--- config.mk ---
export PLATFORM = asap7
export DESIGN_NAME = wdt_timer_core
export DESIGN_NICKNAME = d
export VERILOG_FILES = /design/src/rtl/wdt_timer_core.sv
export SDC_FILE = /design/constraint.sdc
export NUM_CORES = 1
export LEC_CHECK = 0
export ABC_AREA = 1
export ABC_CLOCK_PERIOD_IN_PS = 700
export BUFFER_PORTS_ARGS = -buffer_cell BUFx4_ASAP7_75t_R
export CORE_MARGIN = 0.75
export CORE_UTILIZATION = 63
export CORNER = TC
export DETAILED_ROUTE_END_ITERATION = 10
export PLACE_DENSITY = 0.94
export SLEW_MARGIN = 10
export SYNTH_ARGS = -nofsm -noshare
export SYNTH_HDL_FRONTEND = slang
export SYNTH_SLANG_ARGS = --single-unit
export TNS_END_PERCENT = 100
--- constraint.sdc ---
# times in ps, capacitances in fF
create_clock -name ACLK -period 700 [get_ports ACLK]
set_input_delay 35 -clock ACLK [delete_from_list [all_inputs] [get_ports ACLK]]
set_output_delay 35 -clock ACLK [all_outputs]
set_load 1 [all_outputs]
--- src/rtl/wdt_timer_core.sv ---
// Watchdog counter driven by decoded register writes; optional tick prescaler via WDT_PRESCALE_EN.
// Writes land on the next ACLK edge with no backpressure; interrupt rises (N+1) ticks after enable.
module wdt_timer_core #(
   parameter int          ADDR_W    = 32,
   parameter logic [31:0] TOCNT_RST = 32'hFFFF_FFFF,
   parameter int          PRESCALE  = 16
) (
   input  logic              ACLK,
   input  logic              ARESETn,
   input  logic              wr_en,
   input  logic [ADDR_W-1:0] wr_addr,
   input  logic [31:0]       wr_data,
   input  logic [3:0]        wr_strb,
   output logic              wden_o,
   output logic [31:0]       cnt_o,
   output logic              WDT_interrupt
);

   typedef enum logic [1:0] {S_IDLE, S_COUNT, S_TIMEOUT} state_e;

   state_e      state;
   logic        wden_q, wden_d;
   logic [31:0] wtocnt_q, wtocnt_d;
   logic [31:0] cnt_q, cnt_d;
   logic        int_q, int_d;
   logic        clr;
   logic        tick;
   logic [11:0] off;
   logic        unused_addr;

   assign off         = wr_addr[11:0];
   assign unused_addr = ^wr_addr[ADDR_W-1:12];

   always_comb begin
      state = S_IDLE;
      if (wden_q) state = int_q ? S_TIMEOUT : S_COUNT;
   end

`ifdef WDT_PRESCALE_EN
   localparam int PW = (PRESCALE > 1) ? $clog2(PRESCALE) : 1;
   logic [PW-1:0] pre_q, pre_d;

   assign tick = (pre_q == PW'(PRESCALE - 1));

   always_comb begin
      pre_d = pre_q;
      if (clr)                   pre_d = '0;
      else if (state == S_COUNT) pre_d = tick ? '0 : pre_q + 1'b1;
   end

   always_ff @(posedge ACLK or negedge ARESETn) begin
      if (!ARESETn) pre_q <= '0;
      else          pre_q <= pre_d;
   end
`else
   localparam int UNUSED_PRESCALE = PRESCALE;
   assign tick = 1'b1;
`endif

   always_comb begin
      wden_d   = wden_q;
      wtocnt_d = wtocnt_q;
      cnt_d    = cnt_q;
      int_d    = int_q;
      clr      = 1'b0;
      if (wr_en) begin
         case (off)
            12'h100: begin
               if (wr_strb[0]) wden_d = wr_data[0];
               clr = 1'b1;
            end
            12'h200: if (wr_strb[0] && wr_data[0] && wden_q) clr = 1'b1;
            12'h300: begin
               for (int b = 0; b < 4; b++)
                  if (wr_strb[b]) wtocnt_d[8*b +: 8] = wr_data[8*b +: 8];
               clr = 1'b1;
            end
            default: ;
         endcase
      end
      // A clear in the same cycle as a timeout tick wins over the interrupt set.
      if (clr) begin
         cnt_d = '0;
         int_d = 1'b0;
      end else if (state == S_COUNT && tick) begin
         if (cnt_q == wtocnt_q) int_d = 1'b1;
         else                   cnt_d = cnt_q + 32'd1;
      end
   end

   always_ff @(posedge ACLK or negedge ARESETn) begin
      if (!ARESETn) begin
         wden_q   <= 1'b0;
         wtocnt_q <= TOCNT_RST;
         cnt_q    <= '0;
         int_q    <= 1'b0;
      end else begin
         wden_q   <= wden_d;
         wtocnt_q <= wtocnt_d;
         cnt_q    <= cnt_d;
         int_q    <= int_d;
      end
   end

   assign wden_o        = wden_q;
   assign cnt_o         = cnt_q;
   assign WDT_interrupt = int_q;

endmodule

Word level (Yosys, flattened, before mapping):

Cells that the tools add are included.
Widths: inputs -> output; s select.

* bits in registers: 66
* input port bits: 71
* output and inout bits: 34
* logic and storage cells: 37

* add/subtract/negate cells: 1
* eq/ne operators: 6
* mux-type cells: 11
* reduce and logical (&&, ||, !) cells: 12

Operators with widths (count)
* $mux 32: 3
* $add 32x1->32 const B: 1
* $eq 32x32->1: 1
* $eq 12x10->1 const B: 2
* $reduce_and 3->1: 5
* $eq 12x9->1 const B: 1
* $mux 1: 5
* $mux 2: 2
* $reduce_and 2->1: 2
* $reduce_bool 2->1: 2
* $eq 2x1->1 const B: 1
* $logic_and 1x1->1: 2
* $ne 2x2->1 const B: 1
* $pmux 1 s2: 1
* $reduce_or 2->1: 1

Longest topological paths before layout:

Gate-level depths: netlist of the first run.

* depth in word-level cells: 7
* depth in mapped cells: 11
* gate-level depth less buffers: 10

Least setup slack after synthesis of the first run:

OpenSTA, ideal clock, no wires.

* path type: register to register
* start: register cnt_q[2], in the netlist cnt_o[2]
* end: register cnt_q[20], in the netlist cnt_o[20]
* library setup time: 21.6 ps
* arrival: 270.0 ps
* required time: 678.4 ps
* path slack: 408.4 ps
* stages on the path, launching flop included: 10
* path buffers: 0
* clock period less this slack: 291.6 ps
* path through: DFFASRHQNx1 NOR2x1 NAND2x2 NOR2x1 NAND2x2 NOR2x2 AND2x2 NOR2x1 OAI21x1 NAND2x2

* cells in the longest elaborated chain, start to end: 4
* elaborated cells between the ends (all ways): 7
* classes of those cells: add/sub (1); eq/ne (2); mux (3); reduce/logical (1)

RTL lines
* start, declared: line 24 `logic [31:0] cnt_q, cnt_d;`
* start signal, assigned: line 100 `cnt_q <= cnt_d;`
* $add 32x1->32: line 87 `else cnt_d = cnt_q + 32'd1;`
* $mux 32: line 86 `if (cnt_q == wtocnt_q) int_d = 1'b1;`
* $mux 32: line 85 `end else if (state == S_COUNT && tick) begin`
* $mux 32: line 82 `if (clr) begin`

Several ways; a longest one is shown, not always the timed one. The select of a mux whose other input is x is not followed.
A chain may end at the register's enable or synchronous reset.

Final worst setup path of the first run:

* start: register cnt_q[4], in the netlist cnt_o[4]
* end: register cnt_q[0], in the netlist cnt_o[0]

* cells in the longest elaborated chain, start to end: 3

RTL lines (line)
* $eq 32x32->1: 86
* $ne 2x2->1 (no line)
* $reduce_and 2->1 (no line)

Every way passes these cells.

==> impl_metrics.py, run 1 <==
metrics = {
    "status": {
        "outcome": "finished, final reports clean",
    },
    "pwr": {
        "power_leakage_nw": 79.6,
        "power.density_nw_per_um2": 3450,
        "peakVddDrop_uv": 2650,
    },
    "setup_path": {
        "timing.rr.end": "cnt_o[0]$_DFFE_PN0P_",
        "cp.arrival_ps": 464,
        "rr_worst_depth": 9,
        "path_delay_family": "flip-flops",
        "startpoint_type": "flip-flop",
        "critPathCaptureType": "flip-flop",
        "reg2reg_setup_slack_ps": 280,
        "crit_top_cell": "NAND2x1",
        "required_ps": 744,
        "r2r-start": "cnt_o[4]$_DFFE_PN0P_",
        "worstSetupPathType": "flip-flop to flip-flop",
        "cp_max_fo": 18,
        "max_stage_delay_ps": 99,
        "cpMaxStageDelayCell": "DFFASRHQNx1",
        "worst-path-buf-inv": 1,
        "crit_chain": "XNOR2x2, NAND2x1, NOR2x1, NAND2x1, NOR2x2, AOI21x1, BUFx3, OAI21x1, NAND2x2",
    },
    "timing": {
        "finalSetupViolCount": 0,
        "min_period_ps": 420,
        "tightestPinTransition_ps": 212,
        "finalMaxSlewViolations": 0,
        "timing.final.crit_share": 0.601,
        "hold_violations": 0,
        "rsz0062_at_grt": "false",
        "relSlewSlack": 0.336,
        "skew_ps": 4.21,
        "fmax_ghz": 2.38,
        "setup_tns_ps": 0,
    },
    "finish": {
        "layout-drive-gt1-share": 0.261,
        "area_growth_pct": 12.1,
        "final_cell_mix": "BUFx4, NOR2x1, NAND2x1",
        "post-route-cell-area_um2": 97.6,
        "final_common_cell": "BUFx4",
        "diodes": 0,
        "fin_nets": 856,
    },
    "synthesis": {
        "syn_inst": 672,
        "synth_seq_cells": 66,
        "yosysWarnings": 1,
        "ys_seq_area_frac": 0.287,
        "syn-mean-instance-area_um2": 0.130,
        "yosysUniqueCellTypes": 30,
        "netlist_area_um2": 87.1,
    },
    "min_path": {
        "min_from": "wr_data[0]",
        "hold_end": "wden_o$_DFFE_PN0P_",
        "hp-class": "primary input to flip-flop",
        "holdPathStages": 3,
    },
    "die": {
        "dieArea_um2": 176,
        "core_area_um2": 136,
        "initial_core_util": 0.640,
        "die_height_um": 13.3,
        "io_pins": 105,
        "fp-row-count": 43,
        "dieWidth_um": 13.3,
    },
    "drt": {
        "postRouteAntennaNets": 0,
        "wire_per_inst_um": 1.88,
        "drtPass1Iterations": 4,
        "vias": 5976,
        "drc_errors": 0,
        "wl_um": 1650,
        "drtIter0Drc": 164,
        "via_per_inst": 6.83,
    },
    "clock_network": {
        "clock_sinks": 66,
        "clk_pin_slew_ps": 22,
        "cts_setup_buffers": 0,
        "clockBufferDepth": 2,
        "cts-resized-gates": 0,
        "cts_buffers": 9,
        "clk_latency_ps": 63,
        "hold_buffers": 0,
        "htree_levels": 3,
        "cts_tree": "done",
        "root_buffer": "BUFx4",
    },
    "global_route": {
        "grt_pass1_vias": 5714,
        "grt_max_degree": 67,
        "grt_pass1_wl_um": 2720,
        "grtUsageTotal": 0.119,
        "gr-total-overflow": 0,
    },
    "placed_design": {
        "io_buffers": 84,
        "dp_hpwl_um": 1320,
        "dpl-instance-area_um2": 95.8,
        "gp_congestion": 0.555,
    },
    "run": {
        "cap_violations": 0,
    },
}
## tightest hold or removal path, stage by stage
cell and delay, ps:
BUFx4 24, NAND2x1 14, OAI21x1 8
## kinds of logic after synthesis
group / after synthesis / share of synthesized area
xor+xnor: 69 / 0.130
flops: 66 / 0.287
compound gates: 94 / 0.113
buf+inv: 136 / 0.106
other cells: 1 / 0.000502
simple gates: 306 / 0.363
## cell usage after synthesis
library cell   n  area [µm²]
BUFx6f        17        2.48
XNOR2x1        1       0.175
INVx3          1      0.0729
INVx2          2       0.117
NOR2x2         7        1.02
BUFx4f         3       0.350
INVx1         82        3.59
OR3x1          6       0.525
BUFx3         14        1.22
AO21x1        36        3.15
OAI21x1       42        4.90
DFFASRHQNx1   66        25.0
BUFx2         16        1.17
BUFx12f        1       0.262
NOR2x1        91        7.96
NAND3x2        1       0.292
XNOR2x2       31        4.97
AND5x1        31        3.62
NOR3x1         7        1.12
OA21x2         2       0.204
XOR2x2        23        3.69
AOI21x1       14        1.63
XOR2x1        14        2.45
AND2x2        17        1.49
NAND2x2       19        2.77
AND3x1        16        1.40
NAND3x1       23        3.69
NAND2x1       86        7.52
AND4x1         2       0.204
TIEHIx1        1      0.0437
## worst max path at each step
| stage | from | to | slack, ps | cells past startpoint |
|---|---|---|---|---|
| 3_3_place_gp | cnt_o[4]$_DFFE_PN0P_ | cnt_o[1]$_DFFE_PN0P_ | 293 | 9 |
| 2_1_floorplan | cnt_o[2]$_DFFE_PN0P_ | cnt_o[20]$_DFFE_PN0P_ | 408 | 9 |
| 3_5_place_dp | cnt_o[3]$_DFFE_PN0P_ | cnt_o[0]$_DFFE_PN0P_ | 289 | 9 |
| 6_report | cnt_o[4]$_DFFE_PN0P_ | cnt_o[0]$_DFFE_PN0P_ | 280 | 9 |
| 5_1_grt | cnt_o[4]$_DFFE_PN0P_ | cnt_o[0]$_DFFE_PN0P_ | 269 | 9 |
| 4_1_cts | cnt_o[4]$_DFFE_PN0P_ | cnt_o[0]$_DFFE_PN0P_ | 286 | 9 |
## through the flow
stage | std cells | hold slack [ps] | worst slack, ps | total power [mW] | util
5_1_grt | 875 | 2.95 | 269 | 0.347 | 0.717
4_1_cts | 874 | 3.41 | 286 | 0.336 | 0.717
3_3_place_gp | 859 | 68.6 | 293 | 0.250 | 0.704
3_5_place_dp | 859 | 70.8 | 289 | 0.255 | 0.704
2_1_floorplan | 737 | 8.33 | 408 | 0.239 | -
6_report | 875 | 3.88 | 280 | 0.337 | 0.717
## sequential cells by signal, indices dropped and copies added, names as in the netlist
register,cells
wden_o,1
cnt_o,32
WDT_interrupt,1
wtocnt_q,32
## power by group
part           internal [mW]  total [mW]  switching, mW
Sequential            0.0798       0.102         0.0220
Clock                 0.0430      0.0824         0.0394
Combinational         0.0731       0.152         0.0793
## metal layers
layer / GRT usage / routed length, µm
M7: 0 / 0
M6: 0 / 0
M5: 0.0258 / 35
M4: 0.0274 / 168
M3: 0.260 / 884
M2: 0.264 / 559
## layout make-up
cell class	count	area (µm²)
clock inverter	1	0.0729
tie	66	2.89
sequential	66	25.0
multi-input combinational	469	52.8
tap	86	2.51
fill	618	38.4
inverter	85	3.78
clock buffer	14	1.65
timing repair buffer	88	8.91
No activity file was read; power rests on OpenSTA's default activity.
==> run 2: changes to the inputs <==
--- a/config.mk
+++ b/config.mk
@@ -6,13 +6,13 @@
 export NUM_CORES = 1
 export LEC_CHECK = 0
 export ABC_AREA = 1
-export ABC_CLOCK_PERIOD_IN_PS = 700
+export ABC_CLOCK_PERIOD_IN_PS = 390
 export BUFFER_PORTS_ARGS = -buffer_cell BUFx4_ASAP7_75t_R
 export CORE_MARGIN = 0.75
-export CORE_UTILIZATION = 63
+export CORE_UTILIZATION = 59
 export CORNER = TC
 export DETAILED_ROUTE_END_ITERATION = 10
-export PLACE_DENSITY = 0.94
+export PLACE_DENSITY = 0.9
 export SLEW_MARGIN = 10
 export SYNTH_ARGS = -nofsm -noshare
 export SYNTH_HDL_FRONTEND = slang
==> constraint.sdc (replaced) <==
# times in ps, capacitances in fF
create_clock -name ACLK -period 390 [get_ports ACLK]
set_input_delay 19.5 -clock ACLK [delete_from_list [all_inputs] [get_ports ACLK]]
set_output_delay 19.5 -clock ACLK [all_outputs]
set_load 1 [all_outputs]
==> run 2 against run 1 <==
Via count shrank 1.1%; critical path depth is the same; register-to-register slack lost 230 ps; critical path type unchanged; global-route usage shrank 0.61 points; non-clock buffer count grew 12; first-iteration DRC count shrank 34%; sequential power grew 78%; clock power grew 83%; combinational power grew 82%; count of clock-buffer cells in the layout is the same; sequential share of layout area shrank 0.31 points.
==> impl_metrics.py, run 2 (synthesized netlist as in run 1, its figures left out) <==
metrics = {
    "die": {
        "die_height_um": 13.7,
        "core_area_um2": 144,
        "initial_core_util": 0.606,
        "io_pins": 105,
        "fp-row-count": 44,
        "dieWidth_um": 13.7,
        "dieArea_um2": 186,
    },
    "clock_network": {
        "cts-resized-gates": 0,
        "cts_buffers": 9,
        "clk_pin_slew_ps": 23,
        "root_buffer": "BUFx4",
        "cts_tree": "done",
        "clockBufferDepth": 2,
        "htree_levels": 3,
        "clk_latency_ps": 63,
        "clock_sinks": 66,
    },
    "drt": {
        "wl_um": 1610,
        "wire_per_inst_um": 1.81,
        "drtPass1Iterations": 4,
        "drc_errors": 0,
        "via_per_inst": 6.65,
        "drtIter0Drc": 108,
        "vias": 5913,
        "postRouteAntennaNets": 0,
    },
    "finish": {
        "final_common_cell": "BUFx4",
        "fillers": 707,
        "diodes": 0,
        "area_growth_pct": 13.4,
        "fin_nets": 868,
        "layout-drive-gt1-share": 0.272,
        "finalCoreUtilization": 0.688,
        "final_cell_mix": "BUFx4, NOR2x1, NAND2x1",
    },
    "timing": {
        "min_period_ps": 344,
        "tightestPinTransition_ps": 229,
        "setup_tns_ps": 0,
        "relSlewSlack": 0.285,
        "hold_violations": 0,
        "skew_ps": 4.24,
        "finalSetupViolCount": 0,
        "rsz0062_at_grt": "false",
        "finalMaxSlewViolations": 0,
        "timing.final.crit_share": 0.883,
        "fmax_ghz": 2.90,
    },
    "min_path": {
        "hp-class": "primary input to flip-flop",
        "hold_end": "wtocnt_q[3]$_DFFE_PN1P_",
        "holdPathStages": 3,
        "min_from": "wr_data[3]",
    },
    "global_route": {
        "grt_pass1_vias": 5700,
        "gr-total-overflow": 0,
        "grt_pass1_wl_um": 2670,
        "grtUsageTotal": 0.113,
        "grt_max_degree": 67,
    },
    "pwr": {
        "power.density_nw_per_um2": 6170,
        "p_clk_frac": 0.248,
        "swShare": 0.412,
        "p_switching_mw": 0.251,
        "power_frac_comb": 0.454,
        "intPower_mw": 0.358,
        "seqPwrFrac": 0.298,
        "peakVddDrop_uv": 2420,
        "power_leakage_nw": 81.5,
    },
    "setup_path": {
        "startpoint_type": "flip-flop",
        "worst-path-buf-inv": 1,
        "max_stage_delay_ps": 96,
        "rr_worst_depth": 9,
        "required_ps": 436,
        "r2r-start": "cnt_o[9]$_DFFE_PN0P_",
        "crit_chain": "XNOR2x2, NAND2x1, NOR2x1, NAND2x1, NOR2x2, AOI21x1, BUFx6f, OAI21x1, NAND2x2",
        "path_delay_family": "flip-flops",
        "cp_max_fo": 30,
        "crit_top_cell": "NAND2x1",
        "critPathCaptureType": "flip-flop",
        "timing.rr.end": "cnt_o[23]$_DFFE_PN0P_",
        "reg2reg_setup_slack_ps": 46,
        "worstSetupPathType": "flip-flop to flip-flop",
        "cp.arrival_ps": 390,
        "cpMaxStageDelayCell": "DFFASRHQNx1",
    },
    "status": {
        "outcome": "finished, final reports clean",
    },
    "placed_design": {
        "gp_congestion": 0.549,
        "dp_hpwl_um": 1290,
        "io_buffers": 84,
    },
    "run": {
        "cap_violations": 0,
    },
}
[run 2: layout make-up]
class,count,area (µm²),area share
Multi-Input combinational cell,469,52.8,0.534
Sequential cell,66,25.0,0.253
Timing Repair Buffer,100,9.97,0.101
Inverter,85,3.78,0.0382
Tie cell,66,2.89,0.0292
Tap cell,88,2.57,0.0260
Clock buffer,14,1.72,0.0174
Clock inverter,1,0.0729,0.000738
[run 2: how the worst max path moves through the flow]
stage | start | endpoint | slack (ps) | cells after the start
floorplan | cnt_o[2]$_DFFE_PN0P_ | cnt_o[20]$_DFFE_PN0P_ | 98 | 9
global placement | cnt_o[4]$_DFFE_PN0P_ | cnt_o[23]$_DFFE_PN0P_ | 62 | 10
detailed placement | cnt_o[9]$_DFFE_PN0P_ | cnt_o[0]$_DFFE_PN0P_ | 53 | 9
CTS | cnt_o[4]$_DFFE_PN0P_ | cnt_o[23]$_DFFE_PN0P_ | 53 | 10
global route | cnt_o[9]$_DFFE_PN0P_ | cnt_o[18]$_DFFE_PN0P_ | 37 | 9
finish | cnt_o[9]$_DFFE_PN0P_ | cnt_o[23]$_DFFE_PN0P_ | 46 | 9
[run 2: what timing repair did]
| action | 4_1_cts | 5_1_grt |
|---|---|---|
| setup buffers | 0 | 0 |
| hold endpoints to repair | 34 | 9 |
| hold buffers | 2 | 6 |
[run 2: layer usage]
metal  GRT usage  up-vias  routed length, µm
M1             -     2290                  -
M2         0.253     3202                571
M3         0.240      376                832
M4        0.0290       45                160
M5        0.0269        0                 41
M6             0        0                  0
M7             0        -                  0
[run 2: worst register-to-register path, stage delays in order, from the launching register on]
cell         delay, ps
DFFASRHQNx1         96
XNOR2x2             50
NAND2x1             14
NOR2x1              15
NAND2x1             21
NOR2x2              21
AOI21x1             18
BUFx6f              35
OAI21x1             40
NAND2x2             17
[run 2: per-stage QoR]
step                      hold slack (ps)  setup slack, ps  total power, mW  instances  area [µm²]
final                                3.67             45.5            0.609        889        98.8
after global routing              0.00246             37.4            0.629        889        98.8
after CTS                            2.04             52.8            0.608        883        98.4
after detailed placement             57.2             53.2            0.459        866        96.4
after global placement               56.4             61.7            0.452        866        96.4
after floorplan                     -7.17             98.4            0.430        737        89.9
[run 2: power by group through the flow]
stage	combinational, mW	sequential [mW]	clock (mW)
after detailed placement	0.275	0.184	0
after CTS	0.276	0.181	0.151
after global routing	0.288	0.183	0.158
after floorplan	0.273	0.157	0
after global placement	0.269	0.183	0
final	0.277	0.182	0.151
==> run 3: changes to the inputs <==
--- a/config.mk
+++ b/config.mk
@@ -5,14 +5,14 @@
 export SDC_FILE = /design/constraint.sdc
 export NUM_CORES = 1
 export LEC_CHECK = 0
-export ABC_AREA = 1
+export ABC_AREA = 0
 export ABC_CLOCK_PERIOD_IN_PS = 390
 export BUFFER_PORTS_ARGS = -buffer_cell BUFx4_ASAP7_75t_R
 export CORE_MARGIN = 0.75
-export CORE_UTILIZATION = 59
+export CORE_UTILIZATION = 55
 export CORNER = TC
 export DETAILED_ROUTE_END_ITERATION = 10
-export PLACE_DENSITY = 0.9
+export PLACE_DENSITY = 0.88
 export SLEW_MARGIN = 10
 export SYNTH_ARGS = -nofsm -noshare
 export SYNTH_HDL_FRONTEND = slang
==> run 3 against run 2 <==
Synthesized area shrank 32%; sequential share of layout area grew 6.4 points; design area shrank 20%; highest routed layer unchanged.
==> impl_metrics.py, run 3 <==
metrics = {
    "finish": {
        "area_growth_pct": 34.2,
        "fin_nets": 693,
        "layout-drive-gt1-share": 0.466,
        "final_common_cell": "BUFx4",
        "finalCoreUtilization": 0.746,
        "final_cell_mix": "BUFx4, BUFx2, DFFASRHQNx1, TIEHIx1, NAND2x1",
        "diodes": 0,
    },
    "synthesis": {
        "synth_area_leader_cell": "DFFASRHQNx1",
        "ys.flop_type": "DFFASRHQNx1",
        "yosysUniqueCellTypes": 30,
        "synth.area.top_cells": "DFFASRHQNx1, XNOR2x2, NAND2x1",
        "yosysWarnings": 1,
        "ys_seq_area_frac": 0.425,
        "synth_common_cells": "DFFASRHQNx1, NAND2x1, INVx1",
        "syn_inst": 397,
        "async_reset_ff_frac": 1.00,
        "synth_seq_cells": 66,
        "yosysTopAreaCellShare": 0.425,
        "yosysMostFrequentCell": "DFFASRHQNx1",
        "netlist_area_um2": 58.8,
        "syn-mean-instance-area_um2": 0.148,
    },
    "clock_network": {
        "clk_pin_slew_ps": 37,
        "cts-resized-gates": 0,
        "htree_levels": 3,
        "cts_setup_buffers": 0,
        "hold_buffers": 66,
        "clockBufferDepth": 2,
        "cts_tree": "done",
        "clock_sinks": 66,
        "root_buffer": "BUFx2",
        "clk_latency_ps": 67,
        "cts_buffers": 9,
    },
    "setup_path": {
        "startpoint_type": "flip-flop",
        "cp_max_fo": 4,
        "cp.arrival_ps": 407,
        "worstSetupPathType": "flip-flop to flip-flop",
        "required_ps": 435,
        "critPathCaptureType": "flip-flop",
    },
    "timing": {
        "finalMaxSlewViolations": 0,
        "finalSetupViolCount": 0,
        "hold_violations": 0,
        "whs_ps": 8.47,
        "fmax_ghz": 2.77,
        "skew_ps": 7.32,
        "timing.final.crit_share": 0.927,
        "rsz0062_at_grt": "false",
        "tightestPinTransition_ps": 223,
        "min_period_ps": 362,
        "setup_tns_ps": 0,
        "relSlewSlack": 0.303,
    },
    "die": {
        "dieArea_um2": 140,
        "fp-row-count": 38,
        "io_pins": 105,
        "dieWidth_um": 11.8,
        "initial_core_util": 0.556,
        "core_area_um2": 106,
        "die_height_um": 11.8,
    },
    "drt": {
        "wire_per_inst_um": 1.97,
        "via_per_inst": 6.83,
        "drtPass1Iterations": 4,
        "wl_um": 1380,
        "drtIter0Drc": 116,
        "vias": 4805,
        "postRouteAntennaNets": 0,
        "drc_errors": 0,
    },
    "min_path": {
        "hp-class": "primary input to async pin",
    },
    "placed_design": {
        "dp_hpwl_um": 955,
        "gp_congestion": 0.558,
        "io_buffers": 84,
    },
    "global_route": {
        "grtUsageTotal": 0.127,
        "grt_pass1_wl_um": 2240,
        "grt_pass1_vias": 4578,
        "grt_max_degree": 67,
        "gr-total-overflow": 0,
    },
    "pwr": {
        "power_leakage_nw": 72.2,
        "power.density_nw_per_um2": 6190,
        "peakVddDrop_uv": 3650,
    },
    "status": {
        "outcome": "finished, final reports clean",
    },
    "run": {
        "cap_violations": 0,
    },
}
-- run 3: cell types whose count changed in the layout (fill, tap and decap cells not counted), moves of 19 or more --
| cell | change |
|---|---|
| INVx1 | -43 |
| AO21x1 | -20 |
| NAND2x2 | -19 |
| OR4x1 | +22 |
| NAND3x1 | -21 |
| AND5x1 | -29 |
| OA21x2 | +36 |
| NAND2x1 | -40 |
| OAI21x1 | -39 |
| BUFx2 | +68 |
| NOR2x1 | -73 |
-- run 3: routing by layer --
layer	wire (µm)	vias to the layer above	track usage	share of wire
M7	0	-	0	0
M6	0	0	0	0
M5	46	0	0.0362	0.033
M4	167	58	0.0378	0.12
M3	716	391	0.270	0.52
M2	453	2613	0.276	0.33
M1	-	1743	-	-
-- run 3: final timing paths --
check,end,startpoint,depth (start not counted),slack [ps]
hold / removal,wden_o$_DFFE_PN0P_,ARESETn,3,8
setup / recovery,cnt_o[31]$_DFFE_PN0P_,cnt_o[3]$_DFFE_PN0P_,6,28
setup reg to reg,cnt_o[31]$_DFFE_PN0P_,cnt_o[3]$_DFFE_PN0P_,6,28
max in group asynchronous,wtocnt_q[23]$_DFFE_PN1P_,ARESETn,3,265
hold reg to reg,wden_o$_DFFE_PN0P_,wden_o$_DFFE_PN0P_,2,71
min in group ACLK,wtocnt_q[20]$_DFFE_PN1P_,wr_data[20],4,10
-- run 3: worst max-delay path, stage by stage, from the launching register on --
cell and delay, ps:
DFFASRHQNx1 80, OR4x2 53, OR5x1 61, OR3x1 44, OR4x1 47, OR4x1 44, OAI21x1 10
-- run 3: cell families (layout without fill, tap and decap cells) --
logic type / after synthesis / after routing / synth area share
and+or+nand+nor: 152 / 152 / 0.243
AOI/OAI and AO/OA: 77 / 77 / 0.151
DFF: 66 / 66 / 0.425
buffers and inverters: 52 / 217 / 0.0464
xor gates and xnor gates: 49 / 49 / 0.134
other: 1 / 66 / 0.000744
-- run 3: where the power goes --
part	switching, mW	leakage (nW)	internal [mW]
clock network	0.0747	1.79	0.0587
logic	0.0680	57.9	0.0975
registers	0.0132	12.4	0.177
total	0.156	72.2	0.333
-- run 3: through the flow --
stage	total power [mW]	instances	setup WS, ps	area [µm²]
floorplan	0.288	462	34.7	61.6
global placement	0.343	620	42.8	72.5
detailed placement	0.345	620	40.6	72.5
CTS	0.484	702	36.1	78.8
global route	0.502	703	24.7	78.9
finish	0.489	703	28.4	78.9
-- run 3: final cells by class --
type                            count  area, µm²
Tie cell                           66       2.89
Clock buffer                       13       1.31
Timing Repair Buffer              162       14.5
Tap cell                           76       2.22
Inverter                           39       1.71
Clock inverter                      3      0.233
Sequential cell                    66       25.0
Multi-Input combinational cell    278       31.0
Fill cell                         490       26.9
